<file path="src/rtl/stack_program_loader.sv">
// stack_program_loader
//   Receives a framed byte stream that carries a stack-machine program and
//   writes it into instruction memory. A frame is a header byte N, then N
//   (opcode, value) byte pairs, then one checksum byte. The checksum is the
//   mod-256 sum of the header and every opcode and value byte. A frame with a
//   correct checksum raises run. A malformed frame raises error. Either flag
//   holds until the next start.
//
// Ports
//   clk       single clock, rising edge
//   rst       asynchronous active-high reset
//   start     one-cycle pulse, begins or restarts a load (wins over in_valid)
//   in_valid  byte stream valid
//   in_data   byte stream data
//   in_ready  loader accepts in_data this cycle
//   wr_en     instruction memory write strobe, one cycle per instruction
//   wr_addr   instruction memory write address
//   wr_data   instruction word {opcode[3:0], value[7:0]}
//   run       program verified
//   busy      frame in progress
//   error     sticky frame error
//
// state | meaning
// IDLE  | waiting for start after reset
// HDR   | expecting header byte N
// OPC   | expecting opcode byte of the current word
// VAL   | expecting value byte of the current word
// CHK   | expecting checksum byte
// DONE  | frame verified, run held high
// ERR   | frame rejected, error held high

module stack_program_loader #(
  parameter int MAX_WORDS = 32
) (
  input  logic        clk,
  input  logic        rst,
  input  logic        start,
  input  logic        in_valid,
  input  logic [7:0]  in_data,
  output logic        in_ready,
  output logic        wr_en,
  output logic [4:0]  wr_addr,
  output logic [11:0] wr_data,
  output logic        run,
  output logic        busy,
  output logic        error
);

  localparam int         CW    = $clog2(MAX_WORDS + 1);
  localparam logic [8:0] MAX_N = 9'(MAX_WORDS);

  localparam logic [2:0] IDLE = 3'd0;
  localparam logic [2:0] HDR  = 3'd1;
  localparam logic [2:0] OPC  = 3'd2;
  localparam logic [2:0] VAL  = 3'd3;
  localparam logic [2:0] CHK  = 3'd4;
  localparam logic [2:0] DONE = 3'd5;
  localparam logic [2:0] ERR  = 3'd6;

  logic [2:0]    state;
  logic [CW-1:0] cnt;
  logic [4:0]    addr;
  logic [7:0]    sum;
  logic [3:0]    opc;
  logic          accept;
  logic          hdr_ok;
  logic          opc_ok;
  logic          last_word;

  assign busy      = (state == HDR) || (state == OPC) || (state == VAL) || (state == CHK);
  // start blocks the handshake so the byte presented with it is not consumed
  assign in_ready  = busy && !start;
  assign accept    = in_valid && in_ready;
  assign hdr_ok    = (in_data != 8'd0) && ({1'b0, in_data} <= MAX_N);
  assign opc_ok    = (in_data <= 8'h07);
  // cnt counts the words still owed; it reaches 1 on the last value byte
  assign last_word = (cnt == CW'(1));

  always_ff @(posedge clk or posedge rst) begin
    if (rst) begin
      state   <= IDLE;
      cnt     <= '0;
      addr    <= '0;
      sum     <= '0;
      opc     <= '0;
      wr_en   <= 1'b0;
      wr_addr <= '0;
      wr_data <= '0;
      run     <= 1'b0;
      error   <= 1'b0;
    end else begin
      wr_en <= 1'b0;
      if (start) begin
        state <= HDR;
        run   <= 1'b0;
        error <= 1'b0;
        cnt   <= '0;
        addr  <= '0;
        sum   <= '0;
      end else if (accept) begin
        case (state)
          HDR: begin
            if (hdr_ok) begin
              cnt   <= CW'(in_data);
              sum   <= sum + in_data;
              state <= OPC;
            end else begin
              state <= ERR;
              error <= 1'b1;
            end
          end
          OPC: begin
            if (opc_ok) begin
              opc   <= in_data[3:0];
              sum   <= sum + in_data;
              state <= VAL;
            end else begin
              state <= ERR;
              error <= 1'b1;
            end
          end
          VAL: begin
            wr_en   <= 1'b1;
            wr_addr <= addr;
            wr_data <= {opc, in_data};
            addr    <= addr + 5'd1;
            cnt     <= cnt - CW'(1);
            sum     <= sum + in_data;
            state   <= last_word ? CHK : OPC;
          end
          CHK: begin
            if (in_data == sum) begin
              state <= DONE;
              run   <= 1'b1;
            end else begin
              state <= ERR;
              error <= 1'b1;
            end
          end
          default: state <= state;
        endcase
      end
    end
  end

endmodule
</file>
<file path="config.mk">
export PLATFORM = ihp-sg13g2
export DESIGN_NAME = stack_program_loader
export DESIGN_NICKNAME = d
export VERILOG_FILES = /design/src/rtl/stack_program_loader.sv
export SDC_FILE = /design/constraint.sdc
export NUM_CORES = 1
export LEC_CHECK = 0
export ABC_AREA = 1
export BUFFER_PORTS_ARGS = -buffer_cell sg13g2_buf_2
export CAP_MARGIN = 20
export CORE_ASPECT_RATIO = 0.7
export CORE_MARGIN = 20
export CORE_UTILIZATION = 37
export DETAILED_ROUTE_END_ITERATION = 10
export MAX_ROUTING_LAYER = Metal4
export PLACE_DENSITY = 0.56
export SLEW_MARGIN = 20
export SYNTH_ARGS = -nofsm -noshare
export SYNTH_HDL_FRONTEND = slang
export SYNTH_SLANG_ARGS = --single-unit
</file>
<file path="constraint.sdc">
create_clock -name clk -period 2.5 [get_ports clk]
set_input_delay 0 -clock clk [delete_from_list [all_inputs] [get_ports clk]]
set_output_delay 0 -clock clk [all_outputs]
set_load 0.1 [all_outputs]
</file>
* After elaboration in Yosys (flattened, before gate mapping)
Cells that the tools add are included.
Storage, ports and cells: bits in latches 0, memory bits (read-only) 0, memory bits (writable) 0, memories 0, input bits 12, output and inout bits 22, bits in registers 46, word-level logic and storage cells 83
Cells by class: bitwise logic cells 1, multiplexer cells 32, reductions and logical operators 24, div/mod/pow operators 0, magnitude comparators 2, add/subtract/negate cells 3, eq/ne operators 11, shift operators 0, $mul 0
Operator list (number):
- $mux W8 | 4
- $pmux W8 S3 | 1
- $mux W6 | 3
- $mux W3 | 5
- $mux W5 | 3
- $ne A3 B3 Y1 const B | 5
- $mux W1 | 12
- $pmux W3 S4 | 1
- $pmux W6 S2 | 1
- $reduce_and A3 Y1 | 3
- $add A8 B8 Y8 | 1
- $eq A8 B8 Y1 | 1
- $le A8 B3 Y1 const B | 1
- $le A8 B6 Y1 const B | 1
- $reduce_and A4 Y1 | 2
- $reduce_bool A2 Y1 | 4
- $reduce_bool A4 Y1 | 2
- $reduce_bool A8 Y1 | 1
- $eq A3 B2 Y1 const B | 2
- $eq A6 B1 Y1 const B | 1
- $sub A6 B1 Y6 const B | 1
- $add A5 B1 Y5 const B | 1
- $reduce_and A5 Y1 | 1
- $reduce_bool A5 Y1 | 1
- 10 further kinds | 15

* Depth between registers and ports, before layout
Gate-level depths: netlist (run 1).
word-level depth 8, mapped depth 15, depth with buffers taken out 15

* Worst setup path after synthesis (run 1)
OpenSTA, ideal clock, no wires.
path type register to register, start point reg state[2], end point reg sum[6], stages on the path, launching flop included 13, required time 2.373 ns, setup time 0.127 ns, data arrival time 1.515 ns, period minus slack after synthesis 1.642 ns, slack 0.858 ns, path buffers 0, cells stage by stage dfrbpq_1 -> inv_4 -> nor3_2 -> inv_2 -> a21oi_2 -> nand2_2 -> inv_4 -> nor2_2 -> inv_4 -> nand3_1 -> nor2_2 -> nand2_1 -> o21ai_1
On the way: cells in the longest elaborated chain, start to end 8, elaborated cells between the ends (all ways) 17, classes of those cells eq/ne (6); mux (3); reduce/logical (8)
RTL lines:
- start, declared | RTL line 60 | logic [2:0] state;
- start signal, assigned | RTL line 129 | state <= last_word ? CHK : OPC;
- start signal, assigned | RTL line 140 | default: state <= state;
- $eq A3 B1 Y1 or $eq A3 B2 Y1 (tied branches) | RTL line 70 | assign busy = (state == HDR) || (state == OPC) || (state == VAL) || (state == CHK);
- $logic_or A1 B1 Y1 (2 in a row) | RTL line 70
- $logic_or A1 B1 Y1 (*) | RTL line 70
- $logic_and A1 B1 Y1 (*) | RTL line 72 | assign in_ready = busy && !start;
- net in_ready | RTL line 40 | output logic in_ready,
- $logic_and A1 B1 Y1 (*) | RTL line 73 | assign accept = in_valid && in_ready;
- $reduce_bool A2 Y1 (no source line) (*)
- $reduce_and A4 Y1 (no source line) (*)
- end signal, assigned | RTL line 105 | sum <= sum + in_data;
- end signal, assigned | RTL line 115 | sum <= sum + in_data;
- end signal, assigned | RTL line 128 | sum <= sum + in_data;
- end, declared | RTL line 63 | logic [7:0] sum;
Mark *: on every way through the listed nets, which the timed path passes. The rest lies on a longest branch. The select of a mux whose other input is x is not followed. A chain may end at the register's enable or synchronous reset.

* Final worst setup path (run 1)
start point reg state[2], end point reg wr_data[6]
On the way: cells in the longest elaborated chain, start to end 7, elaborated cells between the ends (all ways) 10, classes of those cells eq/ne (4); reduce/logical (6)
RTL lines:
- $eq A3 B1 Y1 or $eq A3 B2 Y1 (tied branches) | RTL line 70
- $logic_or A1 B1 Y1 (3 in a row) | RTL line 70
- $logic_and A1 B1 Y1 | RTL line 72
- $logic_and A1 B1 Y1 | RTL line 73
- $reduce_and A3 Y1 (no source line) (*)
- end signal, assigned | RTL line 125 | wr_data <= {opc, in_data};
- end, declared | RTL line 43 | output logic [11:0] wr_data,
Every way passes the cells marked *; elsewhere a longest branch is shown, timed or not.

==> parameters.txt, run 1 <==
Parameter                              Value

Status
  Run status    completed

Setup path
  Worst r2r path cells    10
  RR Endpoint    wr_data[6]
  Most common cell type on the critical path    sg13g2_buf_1
  Kind of end point of the critical path    flop
  Peak fanout along the critical path    8
  CP startpoint kind    flop
  Category of the critical setup timing path    flop to flop
  Cells along the critical path    inv_4 > nor3_2 > inv_2 > a21oi_2 > nand2_2 > nor2_1 > buf_1 > buf_1 > buf_1 > mux2_1
  Signal arrival time at the worst endpoint    1.84 ns
  Register-to-Register Setup Slack    0.77 ns
  Required time at the endpoint of the critical path    2.61 ns
  Slowest library cell on the worst path    sg13g2_dfrbpq_1
  Maximum cell stage delay along the critical path    0.25 ns
  Critical R2R Launch    state[2]

Floorplan
  DIE WIDTH    167.7 microns
  Number of primary I/O pins    34
  Initial cell density of the core    39.90%
  Core area    10580 sq um
  Number of rows in the core area    22
  Tapcell count    0
  Y dimension of the die    129.4 microns
  DIE AREA    21690 sq um

Logic synthesis
  Sequential area share after synthesis    53.40%
  Largest cells by area after synthesis    sg13g2_dfrbpq_1 53%, sg13g2_nand2_1 8.9%, sg13g2_o21ai_1 6.4%
  Cell area after technology mapping    4220 sq um
  Netlist cell types    24
  Library cell occupying the most area in the post-synthesis netlist    sg13g2_dfrbpq_1
  Count of yosys warnings during synthesis    1
  Number of nets in the synthesized netlist    286
  Fraction of synthesized cell area taken by the top area cell type    53.40%
  Synth Register Bits    46
  Avg Synthesized Cell Area    15.40 sq um
  Synthesized netlist cell count    274

GRT
  Overall Global Routing Usage    7.259%
  Pin count of the biggest net entering global routing    9
  Vias in the first global route    2072
  Antenna violations before repair    0
  First-pass GRT wire length    12560 microns
  Final global-route overflow total    0

STA
  Worst hold slack across all endpoints    0.03595 ns
  Fin worst setup slack    0.7691 ns
  Worst clock skew on the final layout    0.004435 ns
  Final setup viols    0
  F_max    577.8 MHz
  Max-fanout violation count    0
  Final critical path time including I/O delays and setup    1.731 ns
  Worst slew margin    83.64%
  Transition time at the pin with the least slew margin    0.4102 ns
  Final count of pins violating max slew    0
  RSZ-0062 raised after global routing    no
  Setup TNS after final layout    0 ns
  Post-route clock period utilization    69.23%
  Endpoints failing hold    0

Power and ir drop
  PnR Total Power    2.369 mW
  Standby leakage power    379.9 nW
  Peak VDD IR    4825 uV
  P per Cell Area    493.7 nW/um^2

Run
  Max capacitance violation total    0

Placed design
  Post-detail-place hpwl    6218 microns
  Worst slack after detailed placement    0.7840 ns
  Final GP Congestion    0.6160
  Count of port buffers added during placement    33

Final layout
  Fraction of final layout cells with drive strength greater than 1    17.22%
  Area of the multi-input gates    1706 sq um
  Register Area    2253 sq um
  Commonest cells after routing, fill and taps aside    52 x sg13g2_nand2_1, 46 x sg13g2_dfrbpq_1, 33 x sg13g2_inv_1, 33 x sg13g2_buf_2, 30 x sg13g2_o21ai_1
  Most common cell after layout, fill and taps aside    sg13g2_nand2_1
  Total inserted antenna cells    0
  Area growth, synth to finish    13.71%
  Fillers    649
  Final #Nets    343

Clock network
  Clk Latency, worst-skew pair    0.23 ns
  Root Buffer Master    sg13g2_buf_4
  H-Tree Depth    3
  Number of clock sinks    46
  CTS-repair resized insts    0
  Inserted Clock Buffers    9
  Register clock-pin slew on the reported worst setup and hold paths    0.05 ns
  CTS tree    built
  Buffer levels on the longest clock path    2

Drt
  Mean routed wirelength per cell    23.82 microns
  DRC violation count after routing    0
  ANT nets after route    0
  Via Count    1980
  Iteration-0 DRC count of the detailed router    82
  Final routed wirelength across all metal layers    7884 microns
  Per-cell via count in the routed design    5.982
  Count of TritonRoute iterations in the first routing pass    4

Min path
  Cell depth of the worst hold path    3
  Worst Hold Launch    in_data[5]
  Sink of the worst hold path    wr_data[5]
  Hold Path Class    input pin to flop
## power breakdown
part / switching (mW) / internal [mW]
combinational: 0.569 / 0.196
clock: 0.157 / 0.135
sequential: 0.0797 / 1.23
total: 0.806 / 1.56
## Yosys cell counts
library cell and count:
sg13g2_nor2b_1 1, sg13g2_o21ai_1 30, sg13g2_xnor2_1 7, sg13g2_nand3_1 15, sg13g2_nand4_1 4, sg13g2_nand2_2 2, sg13g2_xor2_1 2, sg13g2_nor4_1 2
sg13g2_nor2_2 3, sg13g2_dfrbpq_1 46, sg13g2_nand2b_1 3, sg13g2_mux2_1 7, sg13g2_inv_1 31, sg13g2_a21oi_1 18, sg13g2_buf_1 3, sg13g2_inv_4 3
sg13g2_inv_2 4, sg13g2_buf_2 1, sg13g2_nor3_1 6, sg13g2_nand3b_1 3, sg13g2_nand2_1 52, sg13g2_nor3_2 2, sg13g2_a21oi_2 1, sg13g2_nor2_1 28
## final cells by class
class                      count  share of cell area [%]
inverter                      38                   4.802
timing repair buffer          50                   9.754
multi-input combinational    186                   35.54
clock buffer                   9                   2.722
clock inverter                 2                  0.2268
sequential                    46                   46.96
## metrics by stage
stage / area, sq um / cells / util [%]
finish: 4799 / 331 / 45.37
global placement: 4576 / 315 / 43.26
floorplan: 4220 / 274 / -
detailed placement: 4576 / 315 / 43.26
CTS: 4799 / 331 / 45.37
global route: 4799 / 331 / 45.37
## timing repair
action                    4_1_cts  5_1_grt
hold buffers                    5        0
hold endpoints to repair        5        0
setup buffers                   0        0
## critical path, delay by kind of cell (launching register included)
| family | cells | cell delay (ns) |
|---|---|---|
| multiplexers | 1 | 0.20 |
| AND/OR/NAND/NOR | 3 | 0.41 |
| buffers and inverters | 5 | 0.66 |
| AO/OA/AOI/OAI | 1 | 0.09 |
| flip-flops | 1 | 0.25 |
## flip-flops by register name, summed over array words and instances, names as in the netlist
signal / flops
wr_en: 1
state: 3
sum: 8
wr_addr: 5
error: 1
wr_data: 12
cnt: 6
addr: 5
run: 1
opc: 4
## worst max-delay path by stage
stage	from	end	slack, ns	cells past startpoint
global placement	state[2]	wr_data[7]	0.88	10
CTS	state[2]	wr_data[6]	0.76	10
global route	state[2]	wr_data[6]	0.61	10
floorplan	state[2]	sum[6]	0.86	12
detailed placement	state[2]	wr_addr[3]	0.78	10
finish	state[2]	wr_data[6]	0.77	10
## cell families (layout without fill, tap and decap cells)
| family | Yosys count | in the layout | synth area share, % |
|---|---|---|---|
| AOI/OAI and AO/OA | 49 | 49 | 10.66 |
| xor gates and xnor gates | 9 | 9 | 3.095 |
| buffers and inverters | 42 | 99 | 6.191 |
| DFF | 46 | 46 | 53.40 |
| muxes | 7 | 7 | 3.009 |
| and+or+nand+nor | 121 | 121 | 23.65 |
## per-layer routing
layer / track usage (%) / wire (microns) / vias to the layer above / part of all wire, %
Metal1: - / - / 1035 / -
Metal2: 11.58 / 3639 / 910 / 46
Metal3: 9.383 / 4008 / 35 / 51
Metal4: 0 / 236 / 0 / 3.0
Metal5: - / 0 / - / 0
Power figures use the tool's default switching activity.
==> inputs of run 2 (changes only) <==
- clock period: 2.5 -> 1.63 ns (I/O delays scaled with it)
==> run 2 against run 1 <==
Effect of this change:
- cell count rose by 2.1%
- largest cell class unchanged
- combinational power is 54% higher
- highest routed layer unchanged
- die area unchanged
- critical path depth up 1
- sequential share of layout area shrank 0.42 points
- utilization up 0.45 points
- first-iteration DRC count is 8.5% lower
- clock power up 72%
- non-clock buffer count rose by 2
- count of clock-buffer cells in the layout is 5 higher
- via count fell by 3.0%
==> parameters.txt, run 2 (synthesis gave the netlist of run 1 again) <==
Parameter                              Value

Clock network
  Buffer levels on the longest clock path    2 (unchanged)
  CTS hold repair buffers    4 (-1)
  CTS-repair resized insts    0 (unchanged)
  Clk Latency, worst-skew pair    0.23 ns (about the same)
  CTS tree    built
  Setup fix buffers added after clock tree synthesis    0 (unchanged)
  H-Tree Depth    3 (unchanged)
  Number of clock sinks    46 (unchanged)
  Root Buffer Master    sg13g2_buf_4
  Register clock-pin slew on the reported worst setup and hold paths    0.05 ns (about the same)
  Inserted Clock Buffers    9 (unchanged)

STA
  Post-route clock period utilization    89.73%
  Final setup viols    0 (unchanged)
  Transition time at the pin with the least slew margin    0.2417 ns (-0.1685 ns)
  F_max    683.7 MHz
  Worst clock skew on the final layout    0.005065 ns (+0.0006301 ns)
  Max-fanout violation count    0 (unchanged)
  Worst slew margin    90.36% (+6.7 points)
  Endpoints failing hold    0 (unchanged)
  Final count of pins violating max slew    0 (unchanged)
  Final critical path time including I/O delays and setup    1.463 ns
  RSZ-0062 raised after global routing    no
  Fin worst setup slack    0.1674 ns (-0.6017 ns)
  Setup TNS after final layout    0 ns (unchanged)

Final layout
  Most common cell after layout, fill and taps aside    sg13g2_nand2_1
  Top Registers    wr_data: 12 flops, sum: 8 flops, cnt: 6 flops
  Most flops, register    wr_data
  Area growth, synth to finish    14.83%
  Final #Nets    345 (+0.58%)
  Commonest cells after routing, fill and taps aside    52 x sg13g2_nand2_1, 45 x sg13g2_dfrbpq_1, 35 x sg13g2_buf_2
  Fillers    645 (-0.62%)
  Total inserted antenna cells    0 (unchanged)
  Flip-flop count of the largest register after layout    12 (unchanged)
  Non-filler instance count after layout    338 (+2.1%)
  Fraction of final layout cells with drive strength greater than 1    17.75% (+0.53 points)

Floorplan
  Initial cell density of the core    39.90% (unchanged)
  Tapcell count    0 (unchanged)
  DIE WIDTH    167.7 microns (unchanged)
  Number of rows in the core area    22 (unchanged)
  DIE AREA    21690 sq um (unchanged)
  Y dimension of the die    129.4 microns (unchanged)
  Number of primary I/O pins    34 (unchanged)
  Core area    10580 sq um (unchanged)

Drt
  Wire length on Metal2    3779 microns (+3.8%)
  Amount of wire on Metal4 after detailed routing    105 microns (-56%)
  DRC violation count after routing    0 (unchanged)
  Via Count    1921 (-3.0%)
  Per-cell via count in the routed design    5.683 (-5.0%)
  Iteration-0 DRC count of the detailed router    75 (-8.5%)
  Mean routed wirelength per cell    23.57 microns (-1.1%)
  ANT nets after route    0 (unchanged)
  Count of TritonRoute iterations in the first routing pass    4 (unchanged)
  Final routed wirelength across all metal layers    7965 microns (+1.0%)
  Routed wire length on Metal3    4079 microns (+1.8%)

Setup path
  CP startpoint kind    input pin
  Kind of end point of the critical path    flop
  Category of the critical setup timing path    input pin to flop
  Required time at the endpoint of the critical path    1.73 ns (-0.88 ns)
  Peak fanout along the critical path    5 (-3)
  Signal arrival time at the worst endpoint    1.56 ns (-0.28 ns)

Status
  Run status    completed

GRT
  Final global-route overflow total    0 (unchanged)
  Pin count of the biggest net entering global routing    9 (unchanged)
  Vias in the first global route    2128 (+2.7%)
  Antenna violations before repair    0 (unchanged)
  Overall Global Routing Usage    7.493% (+0.23 points)
  First-pass GRT wire length    12890 microns (+2.6%)

Placed design
  Worst slack after detailed placement    0.1889 ns (-0.5951 ns)
  Final GP Congestion    0.6155 (about the same)
  Count of placed standard cells including taps    318 (+0.95%)
  Post-detail-place hpwl    6193 microns (-0.41%)
  Count of port buffers added during placement    33 (unchanged)

Power and ir drop
  Standby leakage power    378.2 nW (-0.44%)
  P per Cell Area    760.9 nW/um^2 (+54%)
  Peak VDD IR    4675 uV (-3.1%)

Min path
  Hold Path Class    input pin to flop

Run
  Max capacitance violation total    0 (unchanged)
-- run 2: worst max-delay path, stage by stage --
cell and delay [ns]:
sg13g2_dlygate4sd3_1 0.36, sg13g2_buf_2 0.12, sg13g2_nor2_1 0.09, sg13g2_nand4_1 0.13
sg13g2_xnor2_1 0.10, sg13g2_nand2_1 0.13, sg13g2_nand3b_1 0.10, sg13g2_nand2_1 0.06
sg13g2_a21oi_1 0.14, sg13g2_nand2_1 0.20, sg13g2_o21ai_1 0.12
-- run 2: metrics by stage --
stage | util (%) | cell area, sq um | power [mW] | hold WS [ns]
finish | 45.81 | 4846 | 3.688 | 0.01257
global route | 45.81 | 4846 | 3.874 | 0.0001874
CTS | 45.81 | 4846 | 3.722 | 0.003126
detailed placement | 43.52 | 4603 | 3.211 | 0.2057
global placement | 43.52 | 4603 | 3.208 | 0.2015
floorplan | - | 4222 | 2.947 | 0.1004
-- run 2: final timing paths --
check | from | endpoint | slack, ns | depth (start not counted)
worst min-delay path | in_data[3] | wr_data[3] | 0.01 | 3
min in group asynchronous | rst | wr_data[4] | 0.06 | 2
max in group asynchronous | rst | wr_data[9] | 1.11 | 4
worst min register to register | opc[0] | opc[0] | 0.29 | 2
worst max register to register | state[0] | cnt[5] | 0.17 | 11
worst max-delay path | in_data[4] | cnt[5] | 0.17 | 11
-- run 2: report_power, final --
group / switching, mW / total [mW] / internal, mW
clock: 0.261 / 0.502 / 0.241
combinational: 0.875 / 1.18 / 0.302
sequential: 0.119 / 2.01 / 1.89
-- run 2: cell type report --
type	instances	area, sq um	area share, %
inverter	38	230.4	4.755
timing repair buffer	52	477.2	9.847
clock buffer	14	166.9	3.444
multi-input combinational	186	1706	35.19
sequential	46	2255	46.54
clock inverter	2	10.89	0.2246
-- run 2: routing by layer --
layer,global-route usage [%],vias to the layer above,part of all wire [%]
Metal5,-,-,0
Metal2,11.98,835,47
Metal4,0,0,1.3
Metal1,-,1051,-
Metal3,9.670,35,51
==> inputs of run 3 (changes only) <==
- MAX_ROUTING_LAYER: Metal4 -> unset
==> run 3 against run 2 <==
Effect of this change:
- combinational power hardly changed
- critical path depth stayed put
- register-to-register slack hardly changed
- critical endpoint unchanged
==> parameters.txt, run 3 (synthesis gave the netlist of run 1 again) <==
Parameter                              Value

Clock network
  CTS tree    built
  H-Tree Depth    3 (unchanged)
  Inserted Clock Buffers    9 (unchanged)
  Register clock-pin slew on the reported worst setup and hold paths    0.05 ns (about the same)
  CTS-repair resized insts    0 (unchanged)
  Number of clock sinks    46 (unchanged)
  Buffer levels on the longest clock path    2 (unchanged)
  Clk Latency, worst-skew pair    0.23 ns (about the same)
  Root Buffer Master    sg13g2_buf_4

Floorplan
  Core area    10580 sq um (unchanged)
  Initial cell density of the core    39.90% (unchanged)
  DIE WIDTH    167.7 microns (unchanged)
  Number of rows in the core area    22 (unchanged)
  Tapcell count    0 (unchanged)
  Y dimension of the die    129.4 microns (unchanged)
  DIE AREA    21690 sq um (unchanged)
  Number of primary I/O pins    34 (unchanged)

STA
  Worst slew margin    90.66% (+0.30 points)
  Final count of pins violating max slew    0 (unchanged)
  RSZ-0062 raised after global routing    no
  Transition time at the pin with the least slew margin    0.2342 ns (-0.007557 ns)
  Final critical path time including I/O delays and setup    1.459 ns (-0.003838 ns)
  Final setup viols    0 (unchanged)
  Post-route clock period utilization    89.49% (-0.24 points)
  Endpoints failing hold    0 (unchanged)
  Setup TNS after final layout    0 ns (unchanged)
  F_max    685.5 MHz (+0.26%)
  Worst clock skew on the final layout    0.004482 ns (-0.0005834 ns)
  Max-fanout violation count    0 (unchanged)

Drt
  Amount of wire on Metal4 after detailed routing    150 microns (+43%)
  Count of TritonRoute iterations in the first routing pass    4 (unchanged)
  DRC violation count after routing    0 (unchanged)
  Routed wire length on Metal3    4049 microns (-0.74%)
  Per-cell via count in the routed design    5.740 (+0.99%)
  ANT nets after route    0 (unchanged)
  Iteration-0 DRC count of the detailed router    70 (-6.7%)
  Mean routed wirelength per cell    23.64 microns (+0.33%)
  Via Count    1940 (+0.99%)
  Final routed wirelength across all metal layers    7991 microns (+0.33%)
  Wire length on Metal2    3770 microns (-0.24%)

Setup path
  RR Endpoint    cnt[5]
  CP startpoint kind    flop
  Critical R2R Launch    state[0]
  Kind of end point of the critical path    flop
  Required time at the endpoint of the critical path    1.73 ns (about the same)
  Peak fanout along the critical path    6 (+1)
  Category of the critical setup timing path    flop to flop
  Worst r2r path cells    11 (unchanged)
  Register-to-Register Setup Slack    0.17 ns (about the same)
  Signal arrival time at the worst endpoint    1.56 ns (about the same)

Power and ir drop
  PnR Total Power    3.692 mW (+0.11%)
  P per Cell Area    761.8 nW/um^2 (+0.11%)
  Peak VDD IR    4676 uV (about the same)
  Standby leakage power    378.2 nW (unchanged)

Final layout
  Top Registers    wr_data: 12 flops, sum: 8 flops, cnt: 6 flops
  Commonest cells after routing, fill and taps aside    52 x sg13g2_nand2_1, 45 x sg13g2_dfrbpq_1, 35 x sg13g2_buf_2
  Most common cell after layout, fill and taps aside    sg13g2_nand2_1
  Total inserted antenna cells    0 (unchanged)
  Register Area    2255 sq um (unchanged)
  Fillers    645 (unchanged)
  Flip-flop count of the largest register after layout    12 (unchanged)
  Final #Nets    345 (unchanged)
  Non-filler instance count after layout    338 (unchanged)
  Area growth, synth to finish    14.83% (unchanged)
  Fraction of final layout cells with drive strength greater than 1    17.75% (unchanged)
  Area of the multi-input gates    1706 sq um (unchanged)
  Most flops, register    wr_data

GRT
  Overall Global Routing Usage    5.351% (-2.1 points)
  Final global-route overflow total    0 (unchanged)
  Pin count of the biggest net entering global routing    9 (unchanged)
  Vias in the first global route    2110 (-0.85%)
  Antenna violations before repair    0 (unchanged)
  First-pass GRT wire length    12900 microns (+0.11%)

Min path
  Cell depth of the worst hold path    3 (unchanged)
  Worst Hold Launch    in_data[3]
  Hold Path Class    input pin to flop
  Sink of the worst hold path    wr_data[3]

Placed design
  Post-detail-place hpwl    6193 microns (unchanged)
  Final GP Congestion    0.4990 (-19%)
  Count of port buffers added during placement    33 (unchanged)
  Count of placed standard cells including taps    318 (unchanged)

Status
  Run status    completed

Run
  Max capacitance violation total    0 (unchanged)
-- run 3: cell counts in the layout (fill, tap and decap cells not counted) --
Identical to the previous run, type by type.
-- run 3: cell type report --
| class | instances | area share, % |
|---|---|---|
| clock buffers | 14 | 3.444 |
| clock inverters | 2 | 0.2246 |
| inverters | 38 | 4.755 |
| multi-input cells | 186 | 35.19 |
| flip-flops and latches | 46 | 46.54 |
| repair buffers | 52 | 9.847 |
-- run 3: routing by layer --
layer / part of all wire, % / global-route usage, %
Metal3: 51 / 9.670
Metal4: 1.9 / 0
Metal2: 47 / 12.02
Metal5: 0.25 / 0
-- run 3: stage by stage --
stage	utilization, %	cell area (sq um)	hold slack [ns]	setup slack, ns
floorplan	-	4222	0.1004	0.001851
global placement	43.52	4603	0.2015	0.2146
detailed placement	43.52	4603	0.2057	0.1889
CTS	45.81	4846	0.003126	0.1743
global route	45.81	4846	0.0001917	0.009556
finish	45.81	4846	0.005969	0.1713
-- run 3: worst max-delay path: stages (launching register included) --
cell and delay (ns):
sg13g2_dfrbpq_1 0.24, sg13g2_nor3_2 0.16, sg13g2_inv_2 0.07, sg13g2_a21oi_2 0.09, sg13g2_nand2_2 0.10, sg13g2_inv_4 0.05, sg13g2_nor2_2 0.05, sg13g2_inv_4 0.04
sg13g2_nand2_1 0.05, sg13g2_a21oi_1 0.14, sg13g2_nand2_1 0.20, sg13g2_o21ai_1 0.13
-- run 3: power by group --
part / internal [mW] / switching [mW] / total (mW)
Clock: 0.241 / 0.263 / 0.505
Combinational: 0.302 / 0.876 / 1.18
Sequential: 1.89 / 0.119 / 2.01
-- run 3: worst max-delay path by stage --
stage             start  endpoint  slack [ns]  cells after the start
3_3_place_gp   state[0]    cnt[5]        0.21                     11
5_1_grt        state[0]    sum[3]        0.01                     11
2_1_floorplan  state[0]    sum[6]       0.002                     11
3_5_place_dp   state[0]    cnt[5]        0.19                     11
4_1_cts        state[0]    cnt[5]        0.17                     11
6_report       state[0]    cnt[5]        0.17                     11
-- run 3: what timing repair did --
action / in CTS / in global routing
hold buffers: 4 / 0
hold endpoints to repair: 5 / 0
setup buffers: 0 / 0
